`config.mk`:
```
export PLATFORM = asap7
export DESIGN_NAME = cw_deserializer
export DESIGN_NICKNAME = d
export VERILOG_FILES = /design/src/rtl/cw_deserializer.sv
export SDC_FILE = /design/constraint.sdc
export NUM_CORES = 1
export LEC_CHECK = 0
export ABC_CLOCK_PERIOD_IN_PS = 273
export BUFFER_PORTS_ARGS = -buffer_cell BUFx4_ASAP7_75t_R
export CAP_MARGIN = 20
export CORE_ASPECT_RATIO = 2
export CORE_MARGIN = 0.75
export CORE_UTILIZATION = 52
export CORNER = TC
export CTS_BUF_LIST = BUFx16f_ASAP7_75t_R
export DETAILED_ROUTE_END_ITERATION = 16
export PLACE_DENSITY = 0.82
export REMOVE_ABC_BUFFERS = 1
export SETUP_SLACK_MARGIN = 50.0
export SLEW_MARGIN = 20
export SYNTH_ARGS = -nofsm -noshare
export SYNTH_HDL_FRONTEND = slang
export SYNTH_SLANG_ARGS = --single-unit
```
`constraint.sdc`:
```
# times in ps, capacitances in fF
create_clock -name clk -period 273 [get_ports clk]
set_clock_uncertainty 5 [all_clocks]
set_input_delay 0 -clock clk [delete_from_list [all_inputs] [get_ports clk]]
set_output_delay 0 -clock clk [all_outputs]
set_load 5 [all_outputs]
```
`src/rtl/cw_deserializer.sv`:
```
// Serial-to-parallel codeword deserializer: SOF-aligned, MSB-first, with a
// one-deep valid/ready output register. Optional drop counter: CW_DROP_CNT_EN.
module cw_deserializer #(
   parameter int CW_W = 19
) (
   input  logic                         clk,
   input  logic                         rst_n,
   input  logic                         sin_bit,
   input  logic                         sin_valid,
   input  logic                         sin_sof,
   output logic [CW_W-1:0]              cx,
   output logic                         cx_valid,
   input  logic                         cx_ready,
   output logic                         overrun,
   output logic                         frame_err,
`ifdef CW_DROP_CNT_EN
   output logic [7:0]                   drop_cnt,
`endif
   output logic                         dbg_state,
   output logic [$clog2(CW_W+1)-1:0]    dbg_bit_cnt
);

   // Output handshake: cx is transferred in any cycle where cx_valid=1 and
   // cx_ready=1; while cx_valid=1 and cx_ready=0, cx holds its value.

   localparam int CNT_W = $clog2(CW_W+1);

   typedef enum logic {
      ST_IDLE  = 1'b0,
      ST_SHIFT = 1'b1
   } state_t;

   state_t            state, state_nxt;
   logic [CNT_W-1:0]  bit_cnt, cnt_nxt;
   logic [CW_W-1:0]   sreg, sreg_nxt;
   logic [CW_W-1:0]   first_bit;
   logic [CW_W-1:0]   placed_bit;
   logic [CW_W-1:0]   word;
   logic              word_done;
   logic              load;
   logic              ovr_nxt;
   logic              ferr_nxt;
   logic              cx_valid_nxt;
   logic [CW_W-1:0]   cx_nxt;

   // The incoming bit is OR-ed into its final position (cx[CW_W-1-bit_cnt])
   // rather than shifted, so the register image always matches cx bit order.
   always_comb begin
      first_bit  = {sin_bit, {(CW_W-1){1'b0}}};
      placed_bit = first_bit >> bit_cnt;
      word       = sreg | placed_bit;
      state_nxt  = state;
      cnt_nxt    = bit_cnt;
      sreg_nxt   = sreg;
      word_done  = 1'b0;
      ferr_nxt   = 1'b0;
      case (state)
         ST_IDLE: begin
            if (sin_valid && sin_sof) begin
               state_nxt = ST_SHIFT;
               cnt_nxt   = CNT_W'(1);
               sreg_nxt  = first_bit;
            end
         end
         ST_SHIFT: begin
            if (sin_valid) begin
               if (sin_sof) begin
                  // SOF wins over completion, even on the final-bit cycle.
                  ferr_nxt = 1'b1;
                  cnt_nxt  = CNT_W'(1);
                  sreg_nxt = first_bit;
               end else if (bit_cnt == CNT_W'(CW_W-1)) begin
                  word_done = 1'b1;
                  state_nxt = ST_IDLE;
                  cnt_nxt   = '0;
                  sreg_nxt  = '0;
               end else begin
                  cnt_nxt  = bit_cnt + CNT_W'(1);
                  sreg_nxt = word;
               end
            end
         end
         default: begin
            state_nxt = ST_IDLE;
            cnt_nxt   = '0;
            sreg_nxt  = '0;
         end
      endcase
   end

   always_comb begin
      load         = word_done && (!cx_valid || cx_ready);
      ovr_nxt      = word_done && !load;
      cx_nxt       = cx;
      cx_valid_nxt = cx_valid;
      if (load) begin
         cx_nxt       = word;
         cx_valid_nxt = 1'b1;
      end else if (cx_valid && cx_ready) begin
         cx_valid_nxt = 1'b0;
      end
   end

   always_ff @(posedge clk or negedge rst_n) begin
      if (!rst_n) begin
         state     <= ST_IDLE;
         bit_cnt   <= '0;
         sreg      <= '0;
         cx        <= '0;
         cx_valid  <= 1'b0;
         overrun   <= 1'b0;
         frame_err <= 1'b0;
      end else begin
         state     <= state_nxt;
         bit_cnt   <= cnt_nxt;
         sreg      <= sreg_nxt;
         cx        <= cx_nxt;
         cx_valid  <= cx_valid_nxt;
         overrun   <= ovr_nxt;
         frame_err <= ferr_nxt;
      end
   end

`ifdef CW_DROP_CNT_EN
   logic [1:0] drop_inc;
   logic [8:0] drop_sum;

   always_comb begin
      drop_inc = {1'b0, ovr_nxt} + {1'b0, ferr_nxt};
      drop_sum = {1'b0, drop_cnt} + {7'd0, drop_inc};
   end

   always_ff @(posedge clk or negedge rst_n) begin
      if (!rst_n) begin
         drop_cnt <= 8'd0;
      end else begin
         drop_cnt <= drop_sum[8] ? 8'hFF : drop_sum[7:0];
      end
   end
`endif

   assign dbg_state   = state;
   assign dbg_bit_cnt = bit_cnt;

endmodule

```
`asap7_excerpts/config.mk`:
```
# Some lines of asap7/config.mk
# A value set with ?= is a default, which the design's own settings replace.
export DONT_USE_CELLS          = *x1p*_ASAP7* *xp*_ASAP7*
export DONT_USE_CELLS          += SDF* ICG*
export IO_PLACER_H             ?= M4
export IO_PLACER_V             ?= M5
export PLACE_DENSITY ?= 0.60
export MIN_ROUTING_LAYER       ?= M2
export MIN_CLK_ROUTING_LAYER   ?= M4
export MAX_ROUTING_LAYER       ?= M7
```
`asap7_excerpts/tech.lef`:
```
# Some lines of asap7/lef/asap7_tech_1x_201209.lef
LAYER M2
  TYPE ROUTING ;
  DIRECTION HORIZONTAL ;
  WIDTH 0.018 ;
  PITCH 0.045 0.036 ;
END M2
LAYER M3
  TYPE ROUTING ;
  DIRECTION VERTICAL ;
  PITCH 0.036 ;
  WIDTH 0.018 ;
END M3
LAYER M4
  TYPE ROUTING ;
  DIRECTION HORIZONTAL ;
  PITCH 0.048 ;
  WIDTH 0.024 ;
END M4
LAYER M5
  TYPE ROUTING ;
  DIRECTION VERTICAL ;
  PITCH 0.048 ;
  WIDTH 0.024 ;
END M5
LAYER M6
  TYPE ROUTING ;
  DIRECTION HORIZONTAL ;
  PITCH 0.064 ;
  WIDTH 0.032 ;
END M6
LAYER M7
  TYPE ROUTING ;
  DIRECTION VERTICAL ;
  PITCH 0.064 ;
  WIDTH 0.032 ;
  TYPE ROUTING ;
  DIRECTION VERTICAL ;
END M7
# Some lines of asap7/lef/asap7sc7p5t_28_R_1x_220121a.lef
SITE asap7sc7p5t
  CLASS CORE ;
  SIZE 0.054 BY 0.270 ;
END asap7sc7p5t
```
`asap7_excerpts/setRC.tcl`:
```
# Some lines of asap7/setRC.tcl
# kohm/um and fF/um, for estimates until the routed wires are extracted.
set_layer_rc -layer M2 -resistance 4.62311E-02 -capacitance 1.84542E-01
set_layer_rc -layer M3 -resistance 3.63251E-02 -capacitance 1.53955E-01
set_layer_rc -layer M4 -resistance 2.03083E-02 -capacitance 1.89434E-01
set_layer_rc -layer M5 -resistance 1.93005E-02 -capacitance 1.71593E-01
set_layer_rc -layer M6 -resistance 1.18619E-02 -capacitance 1.76146E-01
set_layer_rc -layer M7 -resistance 1.25311E-02 -capacitance 1.47030E-01
set_wire_rc -signal -resistance 3.23151E-02 -capacitance 1.73323E-01
set_wire_rc -clock -resistance 5.13971E-02 -capacitance 1.44549E-01
```
`asap7_excerpts/cells.lib`:
```
/* Excerpt of the cell library that the flow read, with its values unchanged. Cells: for some kinds
   of gate, the type with the most total area after synthesis of run 1. Some cells of the worst
   setup path after layout of run 1 are included. Delay tables are given for some arcs of that path,
   cut to the rows and columns near its slews and loads. Of an arc's conditions, only those that set
   its delay on the path are kept. All files have the units and conditions of the first. Everything
   else is left out. */
/* asap7/lib/NLDM/asap7sc7p5t_AO_RVT_TT_nldm_211120.lib.gz */
library (asap7sc7p5t_AO_RVT_TT_nldm_211120) {
  delay_model : table_lookup;
  capacitive_load_unit (1,ff);
  leakage_power_unit : "1pW";
  time_unit : "1ps";
  voltage_unit : "1V";
  nom_temperature : 25;
  nom_voltage : 0.7;
  operating_conditions (PVT_0P7V_25C) {
    process : 1;
    temperature : 25;
    voltage : 0.7;
  }
  lu_table_template (delay_template_7x7_x1) {
    variable_1 : input_net_transition;
    variable_2 : total_output_net_capacitance;
  }
  cell (AO21x1_ASAP7_75t_R) {
    area : 0.08748;
    leakage_power () {
      value : 121.333;
    }
    pin (Y) {
      direction : output;
      function : "(A1 * A2) + (B)";
    }
    pin (A1) {
      direction : input;
      capacitance : 0.556025;
    }
    pin (A2) {
      direction : input;
      capacitance : 0.57002;
    }
    pin (B) {
      direction : input;
      capacitance : 0.570737;
    }
  }
  cell (AOI21x1_ASAP7_75t_R) {
    area : 0.11664;
    pin (Y) {
      direction : output;
      function : "(!A1 * !B) + (!A2 * !B)";
      timing () {
        related_pin : "A2";
        timing_sense : negative_unate;
        timing_type : combinational;
        cell_rise (delay_template_7x7_x1) {
          index_1 ("10, 20, 40, 80");
          index_2 ("2.88, 5.76");
          values ( \
            "20.0967, 31.2791", \
            "22.8172, 33.9947", \
            "27.8388, 39.3208", \
            "35.4464, 48.9634" \
          );
        }
      }
    }
    pin (A1) {
      direction : input;
      capacitance : 1.11252;
    }
    pin (A2) {
      direction : input;
      capacitance : 0.963289;
    }
    pin (B) {
      direction : input;
      capacitance : 1.13437;
    }
  }
}
/* asap7/lib/NLDM/asap7sc7p5t_INVBUF_RVT_TT_nldm_220122.lib.gz */
library (asap7sc7p5t_INVBUF_RVT_TT_nldm_211120) {
  lu_table_template (delay_template_7x7_x1) {
    variable_1 : input_net_transition;
    variable_2 : total_output_net_capacitance;
  }
  cell (BUFx3_ASAP7_75t_R) {
    area : 0.08748;
    pin (Y) {
      direction : output;
      function : "A";
      timing () {
        related_pin : "A";
        timing_sense : positive_unate;
        timing_type : combinational;
        cell_rise (delay_template_7x7_x1) {
          index_1 ("20, 40");
          index_2 ("1.44, 2.88, 5.76");
          values ( \
            "20.3993, 22.7706, 26.961", \
            "25.6271, 28.069, 32.3295" \
          );
        }
      }
    }
    pin (A) {
      direction : input;
      capacitance : 0.62959;
    }
  }
  cell (BUFx4f_ASAP7_75t_R) {
    area : 0.11664;
    pin (Y) {
      direction : output;
      function : "A";
      timing () {
        related_pin : "A";
        timing_sense : positive_unate;
        timing_type : combinational;
        cell_fall (delay_template_7x7_x1) {
          index_1 ("5, 10");
          index_2 ("2.88, 5.76, 11.52");
          values ( \
            "17.5583, 20.5875, 25.786", \
            "19.3682, 22.2991, 27.5197" \
          );
        }
      }
    }
    pin (A) {
      direction : input;
      capacitance : 1.00419;
    }
  }
  cell (INVx3_ASAP7_75t_R) {
    area : 0.0729;
    pin (Y) {
      direction : output;
      function : "!A";
      timing () {
        related_pin : "A";
        timing_sense : negative_unate;
        timing_type : combinational;
        cell_fall (delay_template_7x7_x1) {
          index_1 ("5, 10, 20");
          index_2 ("1.44, 2.88");
          values ( \
            "5.02483, 6.60537", \
            "6.43062, 8.34563", \
            "8.38607, 10.9878" \
          );
        }
      }
    }
    pin (A) {
      direction : input;
      capacitance : 1.76686;
    }
  }
}
/* asap7/lib/NLDM/asap7sc7p5t_OA_RVT_TT_nldm_211120.lib.gz */
library (asap7sc7p5t_OA_RVT_TT_nldm_211120) {
  lu_table_template (delay_template_7x7_x1) {
    variable_1 : input_net_transition;
    variable_2 : total_output_net_capacitance;
  }
  cell (OA21x2_ASAP7_75t_R) {
    area : 0.10206;
    leakage_power () {
      value : 177.822;
    }
    pin (Y) {
      direction : output;
      function : "(A1 * B) + (A2 * B)";
    }
    pin (A1) {
      direction : input;
      capacitance : 0.554684;
    }
    pin (A2) {
      direction : input;
      capacitance : 0.584891;
    }
    pin (B) {
      direction : input;
      capacitance : 0.572654;
    }
  }
  cell (OAI22x1_ASAP7_75t_R) {
    area : 0.1458;
    pin (Y) {
      direction : output;
      function : "(!A1 * !A2) + (!B1 * !B2)";
      timing () {
        related_pin : "A1";
        timing_sense : negative_unate;
        timing_type : combinational;
        when : "(!A2 * B1 * !B2)";
        cell_fall (delay_template_7x7_x1) {
          index_1 ("10, 20");
          index_2 ("0.72, 1.44");
          values ( \
            "10.8092, 12.8843", \
            "13.8562, 16.1883" \
          );
        }
      }
    }
    pin (A1) {
      direction : input;
      capacitance : 1.07027;
    }
    pin (A2) {
      direction : input;
      capacitance : 1.2082;
    }
    pin (B1) {
      direction : input;
      capacitance : 0.978748;
    }
    pin (B2) {
      direction : input;
      capacitance : 1.12179;
    }
  }
}
/* asap7/lib/NLDM/asap7sc7p5t_SEQ_RVT_TT_nldm_220123.lib */
library (asap7sc7p5t_SEQ_RVT_TT_nldm_220123) {
  lu_table_template (delay_template_7x7) {
    variable_1 : input_net_transition;
    variable_2 : total_output_net_capacitance;
  }
  cell (DFFASRHQNx1_ASAP7_75t_R) {
    area : 0.37908;
    leakage_power () {
      value : 288.555;
    }
    pin (QN) {
      direction : output;
      function : "IQN";
      timing () {
        related_pin : "CLK";
        timing_sense : non_unate;
        timing_type : rising_edge;
        cell_rise (delay_template_7x7) {
          index_1 ("10, 20");
          index_2 ("1.44, 2.88, 5.76");
          values ( \
            "58.1956, 66.7304, 80.8384", \
            "61.5683, 70.0939, 84.197" \
          );
        }
      }
    }
    pin (CLK) {
      direction : input;
      capacitance : 0.462899;
    }
    pin (D) {
      direction : input;
      capacitance : 0.561679;
    }
    pin (RESETN) {
      direction : input;
      capacitance : 0.73979;
    }
    pin (SETN) {
      direction : input;
      capacitance : 1.07945;
    }
    ff (IQN,IQNN) {
      clear : "!SETN";
      clocked_on : "CLK";
      next_state : "!D";
      preset : "!RESETN";
    }
  }
}
/* asap7/lib/NLDM/asap7sc7p5t_SIMPLE_RVT_TT_nldm_211120.lib.gz */
library (asap7sc7p5t_SIMPLE_RVT_TT_nldm_211120) {
  lu_table_template (delay_template_7x7_x1) {
    variable_1 : input_net_transition;
    variable_2 : total_output_net_capacitance;
  }
  cell (OR4x1_ASAP7_75t_R) {
    area : 0.10206;
    pin (Y) {
      direction : output;
      function : "(A) + (B) + (C) + (D)";
      timing () {
        related_pin : "A";
        timing_sense : positive_unate;
        timing_type : combinational;
        cell_fall (delay_template_7x7_x1) {
          index_1 ("10, 20");
          index_2 ("2.88, 5.76");
          values ( \
            "43.2247, 54.2586", \
            "45.5377, 56.5837" \
          );
        }
      }
    }
    pin (A) {
      direction : input;
      capacitance : 0.596175;
    }
    pin (B) {
      direction : input;
      capacitance : 0.551855;
    }
    pin (C) {
      direction : input;
      capacitance : 0.547777;
    }
    pin (D) {
      direction : input;
      capacitance : 0.567232;
    }
  }
}
```
## Word-level counts from Yosys, hierarchy flattened

Index checks and enable logic that the tools add are counted.
Widths: inputs -> output; s select.

- Flip-flop bits (word level): 47
- Word-level logic and storage cells: 47

- $add $sub $neg: 1
- Equality and inequality tests: 3
- Shift-type cells: 1
- Mux-type cells: 24
- Bitwise operators: 2
- Reduce and logical (&&, ||, !) cells: 9

Operators by type and width:

| operator | number |
|---|---|
| $mux 19 | 4 |
| $pmux 19 s2 | 1 |
| $mux 5 | 4 |
| $or 19x19->19 | 1 |
| $shr 19x5->19 | 1 |
| $mux 1 | 13 |
| $pmux 5 s2 | 1 |
| $add 5x1->5 const B | 1 |
| $eq 5x5->1 const B | 1 |
| $logic_and 1x1->1 | 4 |
| $ne 2x2->1 const B | 2 |
| $logic_not 1->1 | 2 |
| $pmux 1 s2 | 1 |
| $reduce_and 2->1 | 1 |
| $reduce_bool 2->1 | 1 |
| $logic_or 1x1->1 | 1 |
| $not 1->1 | 1 |

## Logic depth before layout (Yosys ltp)

Gate-level depths: netlist of run 1.

- Depth after elaboration: 8
- Depth in mapped cells: 7

## Worst setup path before layout of run 1

Ideal clock, no wire load.

- Path kind: reg2reg
- From: reg bit_cnt[4] (netlist: dbg_bit_cnt[4])
- To: reg cx[12]
- Library setup time: 18.8 ps
- Arrival time: 262.0 ps
- Required time: 249.2 ps
- Slack: -12.8 ps
- Stages on the path, launching flop included: 6
- Path buffers: 1
- Cell sequence: DFFASRHQNx1 INVx1 AND5x1 BUFx2 AO21x1 OA21x2

- Word-level cells in the longest chain between the ends: 6
- Elaborated cells between the ends (all ways): 8

RTL lines:

| what | RTL line | RTL |
|---|---|---|
| start: declaration | 34 | `logic [CNT_W-1:0] bit_cnt, cnt_nxt;` |
| start signal: assignment | 115 | `bit_cnt <= cnt_nxt;` |
| $eq 5x5->1 | 72 | `end else if (bit_cnt == CNT_W'(CW_W-1)) begin` |
| $mux 1 | 72 |  |
| $mux 1 | 67 | `if (sin_sof) begin` |
| $mux 1 | 66 | `if (sin_valid) begin` |
| $mux 1 | 57 | `case (state)` |
| $logic_and 1x1->1 | 92 | `load = word_done && (!cx_valid \|\| cx_ready);` |
| end signal: assignment | 117 | `cx <= cx_nxt;` |
| end: declaration | 11 | `output logic [CW_W-1:0] cx,` |

Parallel ways exist; a longest one is shown, timed or not.
A chain may end at the register's enable or synchronous reset.

## Worst setup path in the final report of run 1

- From: reg bit_cnt[0] (netlist: dbg_bit_cnt[0])
- To: reg sreg[7]

- Word-level cells in the longest chain between the ends: 6
- Elaborated cells between the ends (all ways): 7

RTL lines:

| what | RTL line | RTL |
|---|---|---|
| $shr 19x5->19 | 50 | `placed_bit = first_bit >> bit_cnt;` |
| $or 19x19->19 | 51 | `word = sreg \| placed_bit;` |
| $mux 19 (*) | 72 |  |
| $mux 19 (*) | 67 |  |
| $mux 19 (*) | 66 |  |
| $pmux 19 s2 (*) | 57 |  |
| end signal: assignment | 116 | `sreg <= sreg_nxt;` |
| end: declaration | 35 | `logic [CW_W-1:0] sreg, sreg_nxt;` |

Mark *: on every way between the ends. The rest lies on a longest branch, timed or not. The select of a mux whose other input is x is not followed.

## Cells and area after synthesis of run 1, for the excerpt's cell types

Cells by type:

| library cell | number | area (um^2) |
|---|---|---|
| DFFASRHQNx1 | 47 | 17.817 |
| OA21x2 | 25 | 2.552 |
| OAI22x1 | 17 | 2.479 |
| AO21x1 | 17 | 1.487 |
| AOI21x1 | 6 | 0.700 |
| OR4x1 | 3 | 0.306 |
| BUFx3 | 2 | 0.175 |
| INVx3 | 1 | 0.073 |
| other types (23) | 113 | 9.594 |
| all cells | 231 | 35.182 |

## Slew, load and delay along the final worst setup path of run 1

Extracted parasitics: loads include the wires, and delays are computed at the effective capacitance, not at the whole load.

- Path kind: reg2reg
- Clock arrival at the launching flip-flop: 40.2 ps

Arc by arc:

| library cell | timing arc | edges | wire delay to the input (ps) | input slew (ps) | output load (fF) | cell delay (ps) | arrival at the output (ps) |
|---|---|---|---|---|---|---|---|
| DFFASRHQNx1 | CLK -> QN | rise -> rise | 0.0 | 10.6 | 1.61 | 59.4 | 99.6 |
| BUFx3 | A -> Y | rise -> rise | 0.1 | 27.9 | 2.79 | 24.6 | 124.3 |
| INVx3 | A -> Y | rise -> fall | 0.3 | 13.1 | 2.09 | 7.9 | 132.6 |
| BUFx4f | A -> Y | fall -> fall | 0.2 | 8.4 | 4.19 | 19.9 | 152.7 |
| OR4x1 | A -> Y | fall -> fall | 0.7 | 12.4 | 3.13 | 44.5 | 197.8 |
| AOI21x1 | A2 -> Y | fall -> rise | 0.6 | 31.7 | 5.35 | 35.2 | 233.6 |
| BUFx10 | A -> Y | rise -> rise | 0.3 | 56.5 | 7.53 | 34.8 | 268.7 |
| OAI22x1 | A1 -> Y | rise -> fall | 2.7 | 17.8 | 1.15 | 14.5 | 285.9 |

- Arrival time: 286.0 ps
- Required time: 302.5 ps
- Slack: 16.5 ps

==> impl_metrics.env, run 1 <==
export IMPL_num_rows=42
export IMPL_r2r_cells=7
export IMPL_synth_area_leaders="DFFASRHQNx1 (51%), OA21x2 (7.3%), OAI22x1 (7.0%), OAI21x1 (5.0%), AO21x1 (4.2%)"
export IMPL_first_global_vias=2419
export IMPL_slew_viol_final=0
export IMPL_layout_nets=344
export IMPL_gp_congestion=0.528
export IMPL_clkTransAtPathRegs_ps=11
export IMPL_dp_worst_setup_slack_ps=13.3
export IMPL_yosysWarnings=1
export IMPL_drcViolationCount=0
export IMPL_start_util_pct=53.7
export IMPL_r2r_start="dbg_bit_cnt[0]"
export IMPL_post_route_period_util_pct=94.0
export IMPL_worst_pin_slew_ps=218
export IMPL_core_um2=65.5
export IMPL_synth_xor_area_share_pct=0
export IMPL_syn_area_per_cell_um2=0.152
export IMPL_min_from="cx_ready"
export IMPL_worst_hold_path_type="in2reg"
export IMPL_worstHoldEndpoint="cx_valid"
export IMPL_synthAdderAreaFrac_pct=0
export IMPL_async_flop_share_pct=100
export IMPL_clkSinkCount=47
export IMPL_rr_endpoint="sreg[7]"
export IMPL_synth_top_cell_area_share_pct=50.6
export IMPL_required_ps=303
export IMPL_r2r_setup_slack_ps=16
export IMPL_drive_above_1_share_pct=37.0
export IMPL_synth_seq_cells=47
export IMPL_status="finished clean"
export IMPL_fin_util_pct=72.3
export IMPL_critPathArrivalTime_ps=286
export IMPL_dieArea_um2=96.1
export IMPL_synthSimpleGateAreaFrac_pct=13.2
export IMPL_avgViaCountPerCell=6.27
export IMPL_leakage_nw=41.0
export IMPL_yosysSeqAreaShare_pct=50.6
export IMPL_ir_worst_vdd_mv=12.5
export IMPL_cts_root_buf="BUFx16f"
export IMPL_dpl_cell_area_um2=42.9
export IMPL_setup_violations=0
export IMPL_rsz0062_at_grt="true"
export IMPL_pin_count=34
export IMPL_clockBufferDepth=2
export IMPL_drt_wl_total_um=778
export IMPL_synth_most_common_cell="DFFASRHQNx1"
export IMPL_syn_inst=231
export IMPL_slew_headroom_pct=32.0
export IMPL_multi_input_area_um2=14.8
export IMPL_portBuffers=33
export IMPL_cts_tree="done"
export IMPL_hold_viol=0
export IMPL_synth_compound_area_share_pct=27.4
export IMPL_path_max_fanout=5
export IMPL_grt_overflow=0
export IMPL_cellPowerDensity_nw_per_um2=11000
export IMPL_tns_ps=0
export IMPL_min_delay_path_depth=3
export IMPL_synth_top_area_cell="DFFASRHQNx1"
export IMPL_grt_usage_pct=10.0
export IMPL_cts_htree_levels=2
export IMPL_cts_buffers_inserted=5
export IMPL_synthFlopType="DFFASRHQNx1"
export IMPL_grt_max_degree=48
export IMPL_antenna_cells=0
export IMPL_synth_comb_area_leader="compound AO/OA/AOI/OAI gates"
export IMPL_hpwlAfterDp_um=511
export IMPL_crit_path_end_kind="flip-flop"
export IMPL_synth_distinct_cells=31
export IMPL_syn_area_um2=35.2
export IMPL_first_iter_violations=37
export IMPL_final_area_um2=47.4
export IMPL_clock_latency_ps=40
export IMPL_drtPass1Iterations=3
export IMPL_post_drt_wl_per_cell_um=1.84
export IMPL_fin_ws_ps=16.5
export IMPL_fp_dieH_um=13.1
export IMPL_vias=2647
export IMPL_finalCriticalPeriod_ps=257
export IMPL_area_growth_pct=34.7
export IMPL_ff_latch_area_um2=17.8
export IMPL_die_w_um=7.32
export IMPL_critical_path_class="reg2reg"
export IMPL_fillCellCount=305
export IMPL_grt_pass1_wl_mm=1.17
export IMPL_drv_cap=0
export IMPL_max_freq_mhz=3900
export IMPL_synthTopCellsByCount="DFFASRHQNx1 (47), INVx1 (29), OA21x2 (25)"
export IMPL_antenna_left=0
export IMPL_crit_path_start_kind="flip-flop"
-- routing by layer --
metal  global-route usage (%)  vias up  routed length, um
M4                       1.91       24                 63
M6                          0        0                  0
M7                          0        -                  0
M3                       24.3      173                473
M1                          -      960                  -
M5                       3.40        0                 21
M2                       18.2     1490                219
-- area by class of cell --
cell class / instances / area share (%)
tap: 84 / 5.17
multi-input combinational: 135 / 31.2
timing repair buffer: 71 / 15.0
clock buffer: 5 / 3.38
clock inverter: 2 / 0.246
tie: 47 / 4.34
sequential: 47 / 37.6
inverter: 31 / 3.05
-- worst max-delay path by stage --
| stage | from | to | slack, ps | depth (start not counted) |
|---|---|---|---|---|
| final | dbg_bit_cnt[0] | sreg[7] | 16 | 7 |
| after global routing | dbg_bit_cnt[0] | sreg[7] | 13 | 7 |
| after CTS | dbg_bit_cnt[0] | cx[13] | 28 | 5 |
| after detailed placement | dbg_bit_cnt[3] | cx[18] | 13 | 4 |
| after global placement | dbg_bit_cnt[3] | cx[18] | 16 | 4 |
| after floorplan | dbg_bit_cnt[0] | sreg[10] | -26 | 4 |
-- metrics by stage --
stage	power [W]	hold slack, ps	std cells
3_5_place_dp	0.000291	18.8	393
2_1_floorplan	0.000247	-26.2	259
3_3_place_gp	0.000290	20.3	393
5_1_grt	0.000532	2.90	422
6_report	0.000520	4.08	422
4_1_cts	0.000506	1.58	413
-- repair_timing --
item | 4_1_cts | 5_1_grt
hold endpoints to repair | 51 | 0
pin swaps | 8 | 17
gates resized for setup | 21 | 5
cloned | 4 | 1
setup buffers | 4 | 8
endpoints found under the setup margin | 41 | 43
hold buffers | 5 | 0
-- worst max-delay path: stages (launching register included) --
cell and delay [ps]:
DFFASRHQNx1 59, BUFx3 25, INVx3 8, BUFx4f 20, OR4x1 44, AOI21x1 35, BUFx10 35, OAI22x1 15
-- cell usage in the layout, fill, tap and decap left out, types with 3 or more instances in the layout --
cell type    Yosys  final
AND2x2           4      4
AND3x1           5      5
AND4x1           4      4
AO21x1          17     17
AOI21x1          6      6
BUFx16f          0      5
BUFx2           12      5
BUFx3            2     24
BUFx4            0     33
BUFx4f           0      3
BUFx6f           4      5
DFFASRHQNx1     47     47
INVx1           29     28
INVx3            1      3
NAND2x1         10      9
NOR2x1           3      3
OA21x2          25     25
OAI21x1         15     15
OAI22x1         17     17
OR2x2            5      4
OR3x1            9      5
OR3x2            0      4
OR4x1            3      3
TIEHIx1          1     47
-- logic make-up (layout without fill, tap and decap cells) --
group | after synthesis | after routing
AOI/OAI and AO/OA | 85 | 85
buffers and inverters | 49 | 109
DFF | 47 | 47
other | 1 | 47
and+or+nand+nor | 49 | 50
-- registers in the layout (all words and copies together), names as in the netlist --
name and count:
sreg 19, overrun 1, cx 19, cx_valid 1, dbg_bit_cnt 5, dbg_state 1, frame_err 1
-- report_power, final --
| part | total [W] | internal [W] | leakage, nW | switching [W] |
|---|---|---|---|---|
| Combinational | 0.000158 | 0.0000674 | 31.2 | 0.0000908 |
| Clock | 0.000204 | 0.000129 | 2.66 | 0.0000758 |
| Sequential | 0.000158 | 0.000146 | 7.18 | 0.0000112 |
Power figures use the tool's default switching activity.
==> run 2, diff against run 1 <==
- CORE_UTILIZATION: 52 -> 45
- PLACE_DENSITY: 0.82 -> 0.74
==> run 2 against run 1 <==
Compared with the run above: routed wire length grew 1.5%; combinational power grew 15%; clock-buffer cell count is the same; global-route usage shrank 0.55 points; die area grew 13%; non-clock buffer count grew 10; fmax grew 3.3%; sequential power is essentially flat; worst setup slack gained 8.1 ps; critical path depth shrank 1; core utilization shrank 8.9 points; via count grew 1.6%; largest power group unchanged.
==> impl_metrics.env, run 2 (synthesis gave the netlist of run 1 again) <==
export IMPL_drcViolationCount=0
export IMPL_layout_nets=354
export IMPL_max_freq_mhz=4030
export IMPL_clockBufferDepth=2
export IMPL_grt_usage_pct=9.47
export IMPL_fp_dieH_um=14.0
export IMPL_hpwlAfterDp_um=517
export IMPL_portBuffers=33
export IMPL_pin_count=34
export IMPL_clock_latency_ps=40
export IMPL_mostFrequentLayoutCells="DFFASRHQNx1 (47), TIEHIx1 (47), BUFx4 (33), BUFx3 (32), INVx1 (26)"
export IMPL_critical_path_max_stage_delay_ps=62
export IMPL_first_global_vias=2550
export IMPL_worst_hold_path_type="in2reg"
export IMPL_ff_latch_area_um2=17.8
export IMPL_tns_ps=0
export IMPL_fillCellCount=364
export IMPL_critPathArrivalTime_ps=277
export IMPL_cts_htree_levels=2
export IMPL_final_area_um2=48.9
export IMPL_core_um2=77.1
export IMPL_finalCriticalPeriod_ps=248
export IMPL_fin_util_pct=63.4
export IMPL_vias=2690
export IMPL_path_max_fanout=4
export IMPL_clkSinkCount=47
export IMPL_num_rows=46
export IMPL_required_ps=302
export IMPL_cts_tree="done"
export IMPL_fin_ws_ps=24.6
export IMPL_gp_congestion=0.511
export IMPL_antenna_cells=0
export IMPL_leakage_nw=44.2
export IMPL_cts_root_buf="BUFx16f"
export IMPL_drive_above_1_share_pct=40.5
export IMPL_cts_buffers_inserted=5
export IMPL_drtPass1Iterations=3
export IMPL_worst_pin_slew_ps=201
export IMPL_crit_top_cell="BUFx3"
export IMPL_dp_worst_setup_slack_ps=4.04
export IMPL_critical_path_class="reg2reg"
export IMPL_start_util_pct=45.6
export IMPL_dpl_cell_area_um2=43.0
export IMPL_rsz0062_at_grt="true"
export IMPL_antenna_left=0
export IMPL_post_route_period_util_pct=91.0
export IMPL_hold_viol=0
export IMPL_drv_cap=0
export IMPL_clkTransAtPathRegs_ps=11
export IMPL_multi_input_area_um2=14.9
export IMPL_ir_worst_vdd_mv=3.73
export IMPL_post_drt_wl_per_cell_um=1.80
export IMPL_grt_max_degree=48
export IMPL_status="finished clean"
export IMPL_grt_overflow=0
export IMPL_first_iter_violations=42
export IMPL_die_w_um=7.75
export IMPL_area_growth_pct=39.0
export IMPL_finalPower_w=0.000544
export IMPL_cellPowerDensity_nw_per_um2=11100
export IMPL_crit_chain="BUFx3 -> BUFx3 -> OR4x1 -> AOI21x1 -> BUFx3 -> OAI22x1"
export IMPL_setup_violations=0
export IMPL_grt_pass1_wl_mm=1.25
export IMPL_critPathSlowestCell="DFFASRHQNx1"
export IMPL_slew_viol_final=0
export IMPL_dieArea_um2=109
export IMPL_drt_wl_total_um=790
export IMPL_slew_headroom_pct=37.1
export IMPL_avgViaCountPerCell=6.11
export IMPL_crit_path_start_kind="flip-flop"
export IMPL_crit_path_end_kind="flip-flop"
==> run 2: cell types whose count changed in the layout (fill, tap and decap cells not counted), moves of 2 or more <==
cell / previous run / this run
BUFx6f: 5 / 10
BUFx4f: 3 / 0
INVx1: 28 / 26
BUFx3: 24 / 32
==> run 2: critical path: cells and delay by family (launching register included) <==
family / cells / cell delay [ps]
compound gates: 2 / 49
buf+inv: 3 / 81
flops: 1 / 62
simple gates: 1 / 42
==> run 2: timing repair <==
item                                    4_1_cts  5_1_grt
endpoints found under the setup margin       40       42
hold buffers                                  5        0
resized for setup                            21       11
setup buffers                                14       10
pin swaps                                    17       12
hold endpoints to repair                     51        0
gates cloned                                  5        0
==> run 2: through the flow <==
step / hold WS [ps] / cells
floorplan: -26.2 / 259
global placement: 21.0 / 399
detailed placement: 21.6 / 399
CTS: 2.20 / 430
global route: 2.65 / 440
finish: 3.98 / 440
==> run 2: report_power, final <==
group / internal (W) / switching (W) / leakage [nW]
sequential: 0.000146 / 0.00000895 / 7.18
clock: 0.000130 / 0.0000776 / 2.74
combinational: 0.0000840 / 0.0000978 / 34.3
==> run 2: path summary, 6_finish.rpt <==
check	start	end	slack (ps)	cells after the start
hold / removal	cx_ready	overrun	4	3
setup / recovery	dbg_bit_cnt[1]	sreg[7]	25	6
setup reg to reg	dbg_bit_cnt[1]	sreg[7]	25	6
max in group asynchronous	rst_n	overrun	190	3
hold reg to reg	sreg[7]	sreg[7]	52	1
min in group asynchronous	rst_n	sreg[4]	31	3
==> run 2: layer usage <==
layer  vias to the layer above  global-route usage [%]  wire length, um
M5                           0                    3.94               32
M2                        1496                    19.2              248
M6                           0                       0                0
M1                         980                       -                -
M3                         183                    20.3              436
M7                           -                       0                0
M4                          31                    2.63               72
==> run 2: final cells by class <==
type / count / area share, %
clock inverters: 2 / 0.328
clock buffers: 5 / 3.28
multi-input cells: 135 / 30.5
well taps: 92 / 5.48
flip-flops and latches: 47 / 36.4
inverters: 31 / 3.01
repair buffers: 81 / 16.8
tie cells: 47 / 4.20
==> run 3, diff against run 2 <==
- ABC_AREA: not set -> 1
- PLACE_DENSITY: 0.74 -> 0.73
==> run 3 against run 2 <==
Compared with the run above: via count decreased by 4.3%; fmax decreased by 2.9%; area after synthesis increased by 16%; critical path type unchanged; core utilization decreased by 3.7 points.
==> impl_metrics.env, run 3 <==
export IMPL_synth_comb_area_leader="simple AND/OR/NAND/NOR gates"
export IMPL_avgViaCountPerCell=5.33
export IMPL_syn_inst=280
export IMPL_max_freq_mhz=3910
export IMPL_grt_usage_pct=8.22
export IMPL_finalCriticalPeriod_ps=256
export IMPL_area_growth_pct=30.0
export IMPL_wl_m4_um=33
export IMPL_vias=2574
export IMPL_syn_area_um2=40.7
export IMPL_slew_headroom_pct=32.0
export IMPL_post_drt_wl_per_cell_um=1.55
export IMPL_synthAdderAreaFrac_pct=0
export IMPL_dp_worst_setup_slack_ps=13.3
export IMPL_drt_wl_total_um=749
export IMPL_ir_worst_vdd_mv=4.39
export IMPL_clockBufferDepth=2
export IMPL_hpwlAfterDp_um=546
export IMPL_critical_path_class="reg2reg"
export IMPL_die_w_um=8.22
export IMPL_synth_xor_area_share_pct=0.394
export IMPL_start_util_pct=45.9
export IMPL_critPathArrivalTime_ps=273
export IMPL_yosysWarnings=1
export IMPL_critPathSlowestCell="DFFASRHQNx1"
export IMPL_drv_cap=0
export IMPL_crit_path_start_kind="flip-flop"
export IMPL_drtPass1Iterations=2
export IMPL_synth_seq_cells=47
export IMPL_mostFrequentLayoutCells="DFFASRHQNx1 (47), TIEHIx1 (47), NOR2x2 (45), INVx1 (42), BUFx4 (33)"
export IMPL_clock_latency_ps=42
export IMPL_crit_chain="INVx6 -> NOR2x2 -> INVx3 -> NOR3x2 -> NAND3x2 -> BUFx6f -> NOR2x2 -> NOR2x2"
export IMPL_syn_area_per_cell_um2=0.145
export IMPL_synthSimpleGateAreaFrac_pct=29.3
export IMPL_first_global_vias=2698
export IMPL_leakage_nw=44.1
export IMPL_rsz0062_at_grt="true"
export IMPL_whs_ps=1.10
export IMPL_slew_viol_final=0
export IMPL_clkSinkCount=47
export IMPL_antenna_left=0
export IMPL_cts_buffers_inserted=5
export IMPL_core_um2=88.6
export IMPL_finalNonFillerCells=483
export IMPL_synth_area_leaders="DFFASRHQNx1 (44%), NOR2x2 (11%), AOI21x1 (5.7%), AND2x2 (5.4%), OA21x2 (4.8%)"
export IMPL_path_max_fanout=7
export IMPL_drcViolationCount=0
export IMPL_post_route_period_util_pct=93.7
export IMPL_cts_htree_levels=2
export IMPL_routed_wl_m3_um=471
export IMPL_grt_max_degree=48
export IMPL_finalPower_w=0.000482
export IMPL_num_rows=49
export IMPL_async_flop_share_pct=100
export IMPL_first_iter_violations=23
export IMPL_status="finished clean"
export IMPL_grt_pass1_wl_mm=1.27
export IMPL_grt_overflow=0
export IMPL_yosysSeqAreaShare_pct=43.8
export IMPL_fin_util_pct=59.7
export IMPL_worst_hold_path_type="in2reg"
export IMPL_portBuffers=33
export IMPL_dp_cells=459
export IMPL_fp_dieH_um=14.9
export IMPL_synth_most_common_cell="DFFASRHQNx1"
export IMPL_cts_root_buf="BUFx16f"
export IMPL_synth_compound_area_share_pct=16.3
export IMPL_layout_nets=390
export IMPL_dieArea_um2=123
export IMPL_critical_path_max_stage_delay_ps=75
export IMPL_antenna_cells=0
export IMPL_synth_distinct_cells=27
export IMPL_cts_tree="done"
export IMPL_crit_top_cell="NOR2x2"
export IMPL_synthTopCellsByCount="DFFASRHQNx1 (47), INVx1 (42), NOR2x2 (32)"
export IMPL_worst_pin_slew_ps=217
export IMPL_crit_path_end_kind="flip-flop"
export IMPL_wl_m2_um=219
export IMPL_clkTransAtPathRegs_ps=11
export IMPL_required_ps=290
export IMPL_synth_top_area_cell="DFFASRHQNx1"
export IMPL_drive_above_1_share_pct=44.7
export IMPL_fin_ws_ps=17.2
export IMPL_setup_violations=0
export IMPL_synth_top_cell_area_share_pct=43.8
export IMPL_gp_congestion=0.505
export IMPL_cellPowerDensity_nw_per_um2=9110
export IMPL_hold_viol=0
export IMPL_synthFlopType="DFFASRHQNx1"
export IMPL_pin_count=34
[run 3: cell types whose count changed after synthesis, sizes merged, moves of 5 or more]
cell,delta
AOI21,+14
BUF,-6
OR3,-8
OR2,-5
NOR2,+48
AND2,+21
INV,+20
OAI22,-17
OA21,-6
OAI21,-9
[run 3: power by group]
part / internal, W / switching (W)
clock network: 0.000130 / 0.0000806
logic: 0.0000472 / 0.0000776
registers: 0.000141 / 0.00000518
[run 3: cell families after synthesis]
kind of cell / Yosys count
AND/OR/NAND/NOR: 104
XOR/XNOR: 1
AO/OA/AOI/OAI: 64
flip-flops: 47
other: 1
buffers and inverters: 63
[run 3: worst paths after layout]
kind,startpoint,end,slack [ps],depth (start not counted)
min reg2reg,sreg[0],sreg[0],64,2
min,cx_ready,overrun,1,4
max reg2reg,dbg_bit_cnt[3],cx[3],17,8
max in group asynchronous,rst_n,sreg[15],185,3
max,dbg_bit_cnt[3],cx[3],17,8
min in group asynchronous,rst_n,cx[17],27,3
[run 3: stage by stage]
step / instance area (um2) / TNS, ps
after floorplan: 41.1 / -2164
after global placement: 48.7 / 0
after detailed placement: 48.7 / 0
after CTS: 52.4 / 0
after global routing: 52.9 / 0
final: 52.9 / 0
[run 3: layout make-up]
cell class | count | area, um2
clock buffers | 5 | 1.60
clock inverters | 3 | 0.190
fillers | 471 | 35.7
multi-input cells | 172 | 19.8
repair buffers | 60 | 6.09
inverters | 51 | 2.46
tie cells | 47 | 2.06
flip-flops and latches | 47 | 17.8
well taps | 98 | 2.86
[run 3: worst max-delay path, delay by kind of cell, from the launching register on]
family | cells | cell delay, ps
flip-flops | 1 | 75
AND/OR/NAND/NOR | 5 | 93
buffers and inverters | 3 | 61
[run 3: routing by layer]
layer  up-vias  GRT usage [%]  share of wire, %
M5           0           2.84               3.1
M3          92           20.7                63
M6           0              0                 0
M2        1441           13.9                29
M1        1014              -                 -
M4          27           1.70               4.4
M7           -              0                 0
[run 3: repair_timing]
| item | CTS | global route |
|---|---|---|
| gates cloned | 4 | 0 |
| hold buffers | 7 | 0 |
| resized for setup | 12 | 8 |
| endpoints found under the hold margin | 49 | 0 |
| setup buffers | 5 | 0 |
| pin swaps | 13 | 12 |
| endpoints found under the setup margin | 43 | 44 |
